===== src/rtl/pc_call_stack_counter_pkg.sv =====
// Shared definitions for the Nibbler program counter: one-hot op codes and
// the width helper used to size the return-stack pointer.
package nibbler_pc_pkg;

    localparam int OP_W = 5;

    localparam logic [OP_W-1:0] OP_HOLD = 5'b00001;
    localparam logic [OP_W-1:0] OP_INC  = 5'b00010;
    localparam logic [OP_W-1:0] OP_LOAD = 5'b00100;
    localparam logic [OP_W-1:0] OP_CALL = 5'b01000;
    localparam logic [OP_W-1:0] OP_RET  = 5'b10000;

    // Bits needed to hold values 0 .. value-1; callers pass DEPTH+1 so that
    // a completely full stack still fits in the pointer.
    function automatic int clog2(input int value);
        int result;
        result = 0;
        while ((1 << result) < value) begin
            result = result + 1;
        end
        return result;
    endfunction

endpackage


===== src/rtl/pc_call_stack_counter_if.sv =====
// Decoder-facing bundle of the program counter: op strobes and jump target in,
// PC value and stack/wrap status out.
interface pc_call_stack_counter_if
    import nibbler_pc_pkg::*;
#(
    parameter int WIDTH = 12,
    parameter int DEPTH = 4
);
    localparam int SPW = clog2(DEPTH + 1);

    logic             enable;
    logic             load;
    logic             call;
    logic             ret;
    logic [WIDTH-1:0] DATA_IN;
    logic [WIDTH-1:0] Count;
    logic             wrap;
    logic             stack_full;
    logic             stack_empty;
    logic             stack_err;
    logic [SPW-1:0]   sp;

    modport master (
        output enable, load, call, ret, DATA_IN,
        input  Count, wrap, stack_full, stack_empty, stack_err, sp
    );

    modport slave (
        input  enable, load, call, ret, DATA_IN,
        output Count, wrap, stack_full, stack_empty, stack_err, sp
    );

endinterface


===== src/rtl/pc_call_stack_counter_lifo_stack.sv =====
// Return-address LIFO: refuses a push when full or a pop when empty and
// flags the refused attempt on err in the same cycle.
module lifo_stack
    import nibbler_pc_pkg::*;
#(
    parameter int WIDTH = 12,
    parameter int DEPTH = 4,
    localparam int SPW = clog2(DEPTH + 1)
) (
    input  logic             CLK,
    input  logic             reset,
    input  logic             push,
    input  logic             pop,
    input  logic [WIDTH-1:0] push_data,
    output logic [WIDTH-1:0] pop_data,
    output logic             full,
    output logic             empty,
    output logic [SPW-1:0]   sp,
    output logic             err
);

    logic [WIDTH-1:0] mem [DEPTH];

    assign full  = (sp == SPW'(DEPTH));
    assign empty = (sp == '0);
    assign err   = (push && full) || (pop && empty);

    // Top-of-stack read; a mux over valid entries avoids ever indexing past DEPTH.
    always_comb begin
        pop_data = '0;
        for (int i = 0; i < DEPTH; i++) begin
            if (sp == SPW'(i + 1)) begin
                pop_data = mem[i];
            end
        end
    end

    always_ff @(posedge CLK) begin
        if (reset) begin
            sp <= '0;
        end else if (push && !full) begin
            for (int i = 0; i < DEPTH; i++) begin
                if (sp == SPW'(i)) begin
                    mem[i] <= push_data;
                end
            end
            sp <= sp + SPW'(1);
        end else if (pop && !empty) begin
            sp <= sp - SPW'(1);
        end
    end

endmodule


===== src/rtl/pc_call_stack_counter.sv =====
// Nibbler program counter: increment, jump, call and return with a bounded
// return stack, plus one-cycle wrap and stack-fault pulses.
module pc_call_stack_counter
    import nibbler_pc_pkg::*;
#(
    parameter int WIDTH = 12,
    parameter int DEPTH = 4
) (
    input logic                    CLK,
    input logic                    reset,
    pc_call_stack_counter_if.slave bus
);

    localparam int SPW = clog2(DEPTH + 1);

    logic [OP_W-1:0]  op;
    logic [WIDTH-1:0] count_q;
    logic             wrap_q;
    logic             stack_err_q;
    logic [WIDTH-1:0] pop_data;
    logic             full;
    logic             empty;
    logic             lifo_err;
    logic [SPW-1:0]   sp;

    // Only the highest-priority strobe survives; the rest are silently dropped.
    always_comb begin
        op = OP_HOLD;
        if (bus.load) begin
            op = OP_LOAD;
        end else if (bus.call) begin
            op = OP_CALL;
        end else if (bus.ret) begin
            op = OP_RET;
        end else if (bus.enable) begin
            op = OP_INC;
        end
    end

    lifo_stack #(
        .WIDTH (WIDTH),
        .DEPTH (DEPTH)
    ) u_stack (
        .CLK       (CLK),
        .reset     (reset),
        .push      (op == OP_CALL),
        .pop       (op == OP_RET),
        .push_data (count_q + WIDTH'(1)),
        .pop_data  (pop_data),
        .full      (full),
        .empty     (empty),
        .sp        (sp),
        .err       (lifo_err)
    );

    always_ff @(posedge CLK) begin
        if (reset) begin
            count_q     <= '0;
            wrap_q      <= 1'b0;
            stack_err_q <= 1'b0;
        end else begin
            wrap_q      <= 1'b0;
            stack_err_q <= lifo_err;
            case (op)
                OP_LOAD: count_q <= bus.DATA_IN;
                OP_CALL: if (!full) count_q <= bus.DATA_IN;
                OP_RET:  if (!empty) count_q <= pop_data;
                OP_INC: begin
                    count_q <= count_q + WIDTH'(1);
                    wrap_q  <= &count_q;
                end
                default: count_q <= count_q;
            endcase
        end
    end

    assign bus.Count       = count_q;
    assign bus.wrap        = wrap_q;
    assign bus.stack_err   = stack_err_q;
    assign bus.stack_full  = full;
    assign bus.stack_empty = empty;
    assign bus.sp          = sp;

endmodule

===== src/flat_wrapper.sv =====
// flat-port wrapper written by rule: the top's interface ports become plain ports
module pc_call_stack_counter_flat import nibbler_pc_pkg::*;
#(
    parameter int WIDTH = 12,
    parameter int DEPTH = 4
)
  (CLK, reset, bus_enable, bus_load, bus_call, bus_ret, bus_DATA_IN, bus_Count, bus_wrap, bus_stack_full, bus_stack_empty, bus_stack_err, bus_sp);
  pc_call_stack_counter_if #(.WIDTH(WIDTH), .DEPTH(DEPTH)) bus_i ();
  input logic CLK;
  input logic reset;
  input wire logic [$bits(bus_i.enable)-1:0] bus_enable;
  input wire logic [$bits(bus_i.load)-1:0] bus_load;
  input wire logic [$bits(bus_i.call)-1:0] bus_call;
  input wire logic [$bits(bus_i.ret)-1:0] bus_ret;
  input wire logic [$bits(bus_i.DATA_IN)-1:0] bus_DATA_IN;
  output wire logic [$bits(bus_i.Count)-1:0] bus_Count;
  output wire logic [$bits(bus_i.wrap)-1:0] bus_wrap;
  output wire logic [$bits(bus_i.stack_full)-1:0] bus_stack_full;
  output wire logic [$bits(bus_i.stack_empty)-1:0] bus_stack_empty;
  output wire logic [$bits(bus_i.stack_err)-1:0] bus_stack_err;
  output wire logic [$bits(bus_i.sp)-1:0] bus_sp;
  assign bus_i.enable = bus_enable;
  assign bus_i.load = bus_load;
  assign bus_i.call = bus_call;
  assign bus_i.ret = bus_ret;
  assign bus_i.DATA_IN = bus_DATA_IN;
  assign bus_Count = bus_i.Count;
  assign bus_wrap = bus_i.wrap;
  assign bus_stack_full = bus_i.stack_full;
  assign bus_stack_empty = bus_i.stack_empty;
  assign bus_stack_err = bus_i.stack_err;
  assign bus_sp = bus_i.sp;
  pc_call_stack_counter #(.WIDTH(WIDTH), .DEPTH(DEPTH)) u_core (.CLK(CLK), .reset(reset), .bus(bus_i));
endmodule

===== config.mk =====
export PLATFORM = ihp-sg13g2
export DESIGN_NAME = pc_call_stack_counter_flat
export DESIGN_NICKNAME = d
export VERILOG_FILES = /design/src/rtl/pc_call_stack_counter_pkg.sv /design/src/rtl/pc_call_stack_counter_if.sv /design/src/rtl/pc_call_stack_counter_lifo_stack.sv /design/src/rtl/pc_call_stack_counter.sv /design/src/flat_wrapper.sv
export SDC_FILE = /design/constraint.sdc
export NUM_CORES = 1
export LEC_CHECK = 0
export BUFFER_PORTS_ARGS = -buffer_cell sg13g2_buf_1
export CORE_MARGIN = 18
export CORE_UTILIZATION = 59
export DETAILED_ROUTE_END_ITERATION = 10
export PLACE_DENSITY = 0.9
export SKIP_CTS_REPAIR_TIMING = 1
export SLEW_MARGIN = 20
export SYNTH_ARGS = -nofsm -noshare
export SYNTH_HDL_FRONTEND = slang
export SYNTH_HIERARCHICAL = 1
export SYNTH_SLANG_ARGS = --single-unit
export TNS_END_PERCENT = 30

===== constraint.sdc =====
create_clock -name CLK -period 2.4 [get_ports CLK]
set_clock_uncertainty 0.2 [all_clocks]
set_input_delay 0.24 -clock CLK [delete_from_list [all_inputs] [get_ports CLK]]
set_output_delay 0.24 -clock CLK [all_outputs]
set_load 0.005 [all_outputs]

==> results.md, run 1 <==
* Status: finished, violations left
* Violated checks: max-fanout violations
* Leakage at around 230 nW
* Post-Syn Instances at roughly 340
* Num ports at 37
* Initial antenna violation count at 0
* Reg2reg end: u_core/bus.Count[7]
* Inserted Clock Buffers at 17
* Routed length per placed instance at ~25 µm
* Post-route ant nets at 0
* Setup violations, final at 0
* Max Fanout on Critical Path at 8
* Max Freq at about 580 MHz
* Via count at roughly 3.0k
* Peak VDD IR at between 2 and 3 mV
* Core area at roughly 0.011 mm²
* Register area at between 0.003 and 0.004 mm²
* Top cells by area, synth: dfrbpq_1, mux2_1, a22oi_1, nand3_1, a21oi_1
* Initial DRC Count at 311
* CTS H-tree depth at 4
* Tapcell Cnt at 0
* # port buffers at 36
* Most frequent cells in the layout: buf_1, dfrbpq_1, tiehi, mux2_1, inv_1
* Max-fanout violation count at 1
* Final worst path period need at about 1700 ps
* CTS sink cnt at between 60 and 70
* Hold Path Stages at 4
* Gp weighted congestion at roughly 0.5
* Setup TNS Final at 0 ps
* Net count, final at ~490
* Routed vias/inst at ~6
* Multi-input logic area at approximately 0.0030 mm²
* Global-route wire length before repair at between 15,000 and 20,000 µm
* Worst relative slew slack at 0.697
* Synthesized cell area at around 0.0065 mm²
* N_diodes at 0
* Sequential cell area fraction in the yosys report at 0.490
* Most common cell after layout, fill and taps aside: buf_1
* HP Start: bus_DATA_IN[6]
* PwrDens at 359 mW/mm²
* R2r setup slk at approximately 680 ps
* Maximum clock path buffer count at 2
* HPWL after detailed placement at 9300 µm
* Clock transition at the registers of the reported paths at 30 ps
* Layout cell share with drive strength beyond 1 at 0.0575
* Reg-to-reg startpoint: u_core/u_stack/sp[0]
* Detailed Routing Iterations Pass 1 at 4
* Cell taking the most area after synthesis: dfrbpq_1
* Vias in the first global route at slightly below 3k
* Starting Density at 0.609
* Final period util at 0.717
* FILL cells at around 460
* Pins Over Slew Limit at 0
* Startpoint types: register
* Die Area at 0.0199 mm²
* Worst Hold Class: in -> reg
* Worst Hold End: u_core/bus.Count[6]
* Yosys cell types at 34
* Tot Pwr at 2.77 mW
* Max_cap viols at 0
* YS warnings at 5
* Top-area cell type share of the netlist area at 0.490
* Grt total ovfl at 0
* Drt drc at 0
* Final hold vios at 0
* Flops & latches, synth at 65
* Largest net degree at the start of global routing at 17
* Fin Hold WS at just under 10 ps
* RSZ-0062 raised after global routing: false
* Drt total wl at 12,300 µm
* R2R depth at 9
* Arrival time worst endpoint at 1710 ps
* CTS tree: done
* Crit path kind: reg -> reg
* Slew @ Worst Pin at between 700 and 800 ps
* Tot GR Track Use at 0.0891
* Worst Setup End Kind: register
* Die span in y at roughly 140 µm
* Rows at 27
* Root buf cell: buf_4
* Area Overhead vs Synth at 19.0%
* Critical Path RT at roughly 2400 ps
* Clock latency on the worst-skew pair at 330 ps
* Avg Inst Size Synth at around 19 µm²
* Ys flop type: dfrbpq_1
* Die Width at roughly 140 µm
## Yosys cell counts (5+ instances only)
cell type,number
a21oi_1,16
dfrbpq_1,65
nor2_1,12
nand3_1,17
nand2_1,18
nor2b_1,14
mux2_1,61
a22oi_1,23
xnor2_1,7
a21o_1,11
and2_1,6
buf_1,12
inv_1,9
nand2b_1,8
buf_8,5
o21ai_1,13
## worst max path at each step
stage / slack (ps) / to / depth (start not counted) / startpoint
floorplan: 680 / u_core/bus.Count[10] / 10 / u_core/u_stack/sp[1]
global placement: 580 / u_core/u_stack/mem[1][9] / 7 / bus_call
detailed placement: 510 / u_core/u_stack/mem[1][9] / 7 / bus_call
CTS: 700 / u_core/bus.Count[7] / 9 / u_core/u_stack/sp[0]
global route: 560 / u_core/bus.Count[7] / 9 / u_core/u_stack/sp[0]
finish: 680 / u_core/bus.Count[7] / 9 / u_core/u_stack/sp[0]
## report_power, final
part           switching (mW)  internal, mW  total, mW
Clock                   0.328         0.521      0.849
Combinational           0.125         0.133      0.258
Sequential             0.0477          1.62       1.67
Total                   0.501          2.27       2.77
## routing by layer
layer	wire length [µm]	vias up	GRT usage	share of wire
Metal1	-	1493	-	-
Metal2	6780	1350	0.243	0.55
Metal3	4820	129	0.125	0.39
Metal4	702	2	0.00377	0.057
Metal5	3	-	0	0.00024
## registers in the layout, indices dropped and copies added (netlist names)
signal and cells:
u_core/bus.Count 12, u_core/bus.stack_err 1, u_core/bus.wrap 1, u_core/u_stack/mem 48, u_core/u_stack/sp 3
## metrics by stage
stage           util  setup slack, ps  instance area [µm²]  std cells
5_1_grt        0.724              562                 7730        487
6_report       0.724              679                 7730        487
4_1_cts        0.718              697                 7670        483
2_1_floorplan      -              684                 6960        405
3_3_place_gp   0.674              578                 7190        451
3_5_place_dp   0.674              508                 7190        451
## worst max-delay path: stages (launching register included)
cell and delay, ps:
dfrbpq_1 220, buf_1 160, nor2_1 100, buf_1 190, buf_1 190, nand3_1 110
nand2_1 50, a22oi_1 100, a21o_1 140, a221oi_1 120
## layout make-up
| class | instances | share of cell area |
|---|---|---|
| flip-flops and latches | 65 | 0.412 |
| multi-input cells | 245 | 0.388 |
| repair buffers | 71 | 0.0716 |
| tie cells | 65 | 0.0610 |
| clock buffers | 17 | 0.0507 |
| clock inverters | 15 | 0.0106 |
| inverters | 9 | 0.00634 |
## cells by family after synthesis
logic type,share of synthesized area
AND/OR/NAND/NOR,0.160
flip-flops,0.490
other,0.00223
XOR/XNOR,0.0246
buffers and inverters,0.0463
AO/OA/AOI/OAI,0.107
multiplexers,0.170
Power figures use the tool's default switching activity.
==> run 2: changes to the inputs <==
--- a/config.mk
+++ b/config.mk
@@ -5,11 +5,12 @@
 export SDC_FILE = /design/constraint.sdc
 export NUM_CORES = 1
 export LEC_CHECK = 0
+export ABC_AREA = 1
 export BUFFER_PORTS_ARGS = -buffer_cell sg13g2_buf_1
 export CORE_MARGIN = 18
-export CORE_UTILIZATION = 59
+export CORE_UTILIZATION = 58
 export DETAILED_ROUTE_END_ITERATION = 10
-export PLACE_DENSITY = 0.9
+export PLACE_DENSITY = 0.89
 export SKIP_CTS_REPAIR_TIMING = 1
 export SLEW_MARGIN = 20
 export SYNTH_ARGS = -nofsm -noshare
==> constraint.sdc (replaced) <==
create_clock -name CLK -period 1.7 [get_ports CLK]
set_clock_uncertainty 0.2 [all_clocks]
set_input_delay 0.17 -clock CLK [delete_from_list [all_inputs] [get_ports CLK]]
set_output_delay 0.17 -clock CLK [all_outputs]
set_load 0.005 [all_outputs]
==> run 2 against run 1 <==
Critical path type unchanged. Area after synthesis shrank 10%. Sequential cell count is the same. Sequential share of layout area grew 2.1 points. Via count grew 11%. Sequential power grew 49%. Critical endpoint is now u_core/u_stack/mem[1][11]. Final cell count grew 7.6%. The run ends with max-fanout violations, negative setup slack unresolved. Highest routed layer unchanged.
==> results.md, run 2 <==
* Die span in y at between 100 and 150 µm
* Initial DRC Count at between 300 and 400
* XOR/XNOR Fraction of Synth Area at 0.0174
* Vias in the first global route at between 2k and 3k
* # port buffers at 36
* Die Width at 136 µm
* Setup violations, final at 2
* Worst Hold Class: in -> reg
* Max_cap viols at 0
* Avg Inst Size Synth at between 15 and 20 µm²
* Final hold vios at 0
* Grt total ovfl at 0
* Slew @ Worst Pin at about 260 ps
* Setup TNS Final at -42.7 ps
* Violated checks: max-fanout violations, negative setup slack
* Startpoint types: register
* YS warnings at 5
* Pins Over Slew Limit at 0
* Final period util at 1.02
* Sequential cell area fraction in the yosys report at 0.545
* Crit path kind: reg -> reg
* Simple-Gate Fraction of Synth Area at 0.184
* Routed vias/inst at around 6.3
* Rows at 26
* Max-fanout violation count at 1
* Routed length per placed instance at 27.0 µm
* CTS sink cnt at 65
* Peak VDD IR at 8.24 mV
* Gp weighted congestion at between 0.4 and 0.5
* Most common cell after layout, fill and taps aside: nand2_1
* Synthesized cell area at 0.00584 mm²
* PwrDens at roughly 550 mW/mm²
* Tapcell Cnt at 0
* Post-route ant nets at 0
* WL Metal3 at between 5000 and 6000 µm
* Core area at slightly below 0.01 mm²
* Initial antenna violation count at 0
* Arrival time worst endpoint at 1730 ps
* Maximum clock path buffer count at 2
* Max Freq at roughly 580 MHz
* Top reg by flops: u_core/u_stack/mem
* Worst Setup End Kind: register
* Leakage at around 210 nW
* Final worst path period need at approximately 1700 ps
* Flops & latches, synth at between 60 and 70
* Drt drc at 0
* Top-area cell type share of the netlist area at 0.545
* HPWL after detailed placement at 9070 µm
* Yosys cell types at 27
* Root buf cell: buf_4
* Metal2 WL at about 7000 µm
* Area Overhead vs Synth at 26.0%
* WL Metal4 at ~1800 µm
* Status: finished, violations left
* Compound-Gate Fraction of Synth Area at 0.188
* Post-placement setup slack at approximately 100 ps
* CTS H-tree depth at 4
* Post-synth top cells: nand2_1, dfrbpq_1, o21ai_1
* Net count, final at 529
* Inserted Clock Buffers at 17
* Detailed Routing Iterations Pass 1 at 5
* Ys flop type: dfrbpq_1
* Top cells by area, synth: dfrbpq_1, nand2_1, o21ai_1, a22oi_1, a221oi_1
* Worst relative slew slack at 0.896
* Final worst slack at -29.2 ps
* Most frequent cells in the layout: nand2_1, buf_1, tiehi, dfrbpq_1, o21ai_1
* Most common cell in the netlist: nand2_1
* Post-synthesis mux area share at 0
* Global-route wire length before repair at about 19,000 µm
* N_diodes at 0
* Post-Syn Instances at ~360
* Drt total wl at 14,100 µm
* Clock latency on the worst-skew pair at approximately 340 ps
* Main combinational cell family by area after synthesis: compound AO/OA/AOI/OAI gates
* Layout cell share with drive strength beyond 1 at 0.0744
* Starting Density at 0.596
* Clock transition at the registers of the reported paths at around 40 ps
* Largest net degree at the start of global routing at 17
* Critical Path RT at between 1500 and 2000 ps
* Tot Pwr at a little over 4 mW
* Max reg flops at between 40 and 50
* Highest metal used: Metal5
* Die Area at about 0.019 mm²
* Num ports at 37
* Via count at approximately 3.3k
* Cell taking the most area after synthesis: dfrbpq_1
* CTS tree: done
* Tot GR Track Use at 0.0942
* Max Fanout on Critical Path at 4
[run 2: cell count changes after synthesis, moves of 6 or more]
| cell | change |
|---|---|
| nand2_1 | +65 |
| mux2_1 | -61 |
| o21ai_1 | +42 |
| inv_1 | +23 |
| nand3_1 | -12 |
| a21o_1 | -11 |
| a221oi_1 | +11 |
| nor2b_1 | -9 |
| a21oi_1 | -6 |
| buf_4 | +6 |
| nand2_2 | +6 |
[run 2: area by class of cell]
| type | count | area, µm² |
|---|---|---|
| clock buffers | 17 | 392 |
| multi-input cells | 244 | 2270 |
| tie cells | 65 | 472 |
| flip-flops and latches | 65 | 3190 |
| inverters | 33 | 185 |
| fillers | 359 | 2450 |
| repair buffers | 85 | 771 |
| clock inverters | 15 | 81.6 |
[run 2: worst max-delay path, cell delays in order (launching register included)]
cell      delay [ps]
dfrbpq_2         210
nand2_2           80
nor3_2           140
nand4_1          190
nor3_2           200
nand3_1          220
nand2b_2          70
and2_1           110
inv_2             50
o21ai_1          120
[run 2: final timing paths]
check,from,to,slack [ps],cells after the start
max,u_core/bus.Count[0],u_core/u_stack/mem[1][11],-30,9
min,bus_call,u_core/bus.Count[3],40,6
max reg2reg,u_core/bus.Count[0],u_core/u_stack/mem[1][11],-30,9
min reg2reg,u_core/u_stack/mem[1][3],u_core/u_stack/mem[1][3],90,2
[run 2: cell families (layout without fill, tap and decap cells)]
kind of cell | after synthesis | in the layout
AND/OR/NAND/NOR | 130 | 130
AO/OA/AOI/OAI | 107 | 107
flip-flops | 65 | 65
buffers and inverters | 51 | 150
XOR/XNOR | 7 | 7
other | 2 | 65
[run 2: report_power, final]
part	internal (mW)	switching, mW
registers	2.38	0.0994
clock network	0.736	0.475
logic	0.141	0.242
total	3.26	0.817
[run 2: through the flow]
stage,hold WS [ps],util,instance area (µm²),std cells
6_report,39.1,0.750,7360,524
5_1_grt,55.6,0.750,7360,524
4_1_cts,-188,0.721,7070,505
3_5_place_dp,83.7,0.672,6600,473
3_3_place_gp,78.0,0.672,6600,473
2_1_floorplan,67.8,-,6300,425
[run 2: per-layer routing]
metal   up-vias  track usage
Metal4        4      0.00485
Metal1     1543            -
Metal2     1502        0.251
Metal3      260        0.135
Metal5        -            0
==> run 3: changes to the inputs <==
--- a/config.mk
+++ b/config.mk
@@ -11,6 +11,7 @@
 export CORE_UTILIZATION = 58
 export DETAILED_ROUTE_END_ITERATION = 10
 export PLACE_DENSITY = 0.89
+export RECOVER_POWER = 50
 export SKIP_CTS_REPAIR_TIMING = 1
 export SLEW_MARGIN = 20
 export SYNTH_ARGS = -nofsm -noshare
==> run 3 against run 2 <==
The run still ends with max-fanout violations, negative setup slack unresolved. Combinational power decreased by 1%. Non-clock buffer count is the same. Register-to-register slack about the same. Final area shrank 0.47%. Largest cell class unchanged. Largest power group unchanged.
==> results.md, run 3 (synthesis gave the netlist of run 2 again) <==
* Tapcell Cnt at 0
* Gp weighted congestion at 0.455
* Die span in y at 136 µm
* Final hold vios at 0
* Final period util at 1.02
* Leakage at 212 nW
* Max reg flops at 48
* Detailed Routing Iterations Pass 1 at 5
* Status: finished, violations left
* Drt total wl at approximately 14,000 µm
* Final worst slack at -31.6 ps
* Die Width at around 140 µm
* Worst relative slew slack at 0.892
* Most frequent cells in the layout: nand2_1, buf_1, tiehi, dfrbpq_1, o21ai_1
* Drt drc at 0
* Root buf cell: buf_4
* Clock transition at the registers of the reported paths at roughly 40 ps
* Global-route wire length before repair at approximately 19,000 µm
* Net count, final at roughly 530
* N_diodes at 0
* Worst Hold Class: in -> reg
* Top cell by count, worst path: nor3_2
* Post-placement setup slack at 100 ps
* Post-route ant nets at 0
* Slew @ Worst Pin at between 200 and 300 ps
* FILL cells at between 300 and 400
* Routed length per placed instance at 27.0 µm
* CTS tree: done
* Startpoint types: register
* CTS H-tree depth at 4
* Setup TNS Final at -31.6 ps
* Most common cell after layout, fill and taps aside: nand2_1
* Clock latency on the worst-skew pair at 340 ps
* Tot GR Track Use at 0.0942
* Max-fanout violation count at 1
* Final worst path period need at between 1500 and 2000 ps
* Layout cell share with drive strength beyond 1 at 0.0592
* Cells along the critical path: nand2_2, nor3_2, nand4_1, nor3_2, nand3_1, nand2b_2, and2_1, inv_2, o21ai_1
* Fin Hold WS at 43.9 ps
* Crit path kind: reg -> reg
* Via count at between 3k and 4k
* Largest stage delay on the critical path at roughly 210 ps
* Peak VDD IR at 8.22 mV
* Vias in the first global route at around 3.0k
* # port buffers at 36
* HPWL after detailed placement at 9070 µm
* Max Freq at 578 MHz
* Routed vias/inst at ~6.3
* Die Area at between 0.015 and 0.02 mm²
* Maximum clock path buffer count at 2
* Starting Density at 0.596
* Max Fanout on Critical Path at 4
* CP max stage cell: dfrbpq_2
* Setup violations, final at 1
* Largest net degree at the start of global routing at 17
* Critical Path RT at 1700 ps
* Worst Setup End Kind: register
* Core area at roughly 0.0098 mm²
* Violated checks: max-fanout violations, negative setup slack
* Arrival time worst endpoint at 1730 ps
* Grt total ovfl at 0
* Num ports at 37
* Rows at 26
* Max_cap viols at 0
* Initial antenna violation count at 0
* Area Overhead vs Synth at 25.4%
* Inserted Clock Buffers at 17
* Pins Over Slew Limit at 0
* CTS sink cnt at between 60 and 70
* Initial DRC Count at between 300 and 400
* Top reg by flops: u_core/u_stack/mem
* PwrDens at 556 mW/mm²
-- run 3: cell count changes in the layout (fill, tap and decap cells not counted) --
cell and change:
inv_1 +1, inv_2 -1, nand2_1 +4, nand2_2 -4
nor2_1 +1, nor2_2 -1, nor3_1 +2, nor3_2 -2
-- run 3: per-layer routing --
layer	GRT usage	vias to the layer above	routed length, µm
Metal5	0	-	21
Metal1	-	1544	-
Metal3	0.135	258	5320
Metal2	0.251	1516	7030
Metal4	0.00485	8	1790
-- run 3: path summary, 6_finish.rpt --
| kind | to | depth (start not counted) | start | slack, ps |
|---|---|---|---|---|
| worst max-delay path | u_core/u_stack/mem[1][11] | 9 | u_core/bus.Count[0] | -30 |
| worst min-delay path | u_core/bus.Count[3] | 6 | bus_load | 40 |
| worst max register to register | u_core/u_stack/mem[1][11] | 9 | u_core/bus.Count[0] | -30 |
| worst min register to register | u_core/u_stack/mem[0][11] | 2 | u_core/u_stack/mem[0][11] | 90 |
-- run 3: worst max-delay path, delay by kind of cell (launching register included) --
family	cells	cell delay, ps
simple gates	7	1020
flops	1	210
compound gates	1	120
buf+inv	1	50
-- run 3: layout make-up --
cell class              count  area (µm²)  area share
clock buffers              17         392      0.0535
clock inverters            15        81.6      0.0111
inverters                  33         183      0.0250
multi-input cells         244        2240       0.306
flip-flops and latches     65        3190       0.435
tie cells                  65         472      0.0644
repair buffers             85         771       0.105
-- run 3: report_power, final --
part / internal, mW / switching [mW]
clock: 0.736 / 0.476
combinational: 0.140 / 0.240
sequential: 2.38 / 0.0989
-- run 3: per-stage QoR --
| stage | utilization | instance area, µm² | total power [mW] | instances |
|---|---|---|---|---|
| floorplan | - | 6300 | 2.69 | 425 |
| global placement | 0.672 | 6600 | 2.79 | 473 |
| detailed placement | 0.672 | 6600 | 2.82 | 473 |
| CTS | 0.721 | 7070 | 4.01 | 505 |
| global route | 0.747 | 7330 | 4.21 | 524 |
| finish | 0.747 | 7330 | 4.07 | 524 |
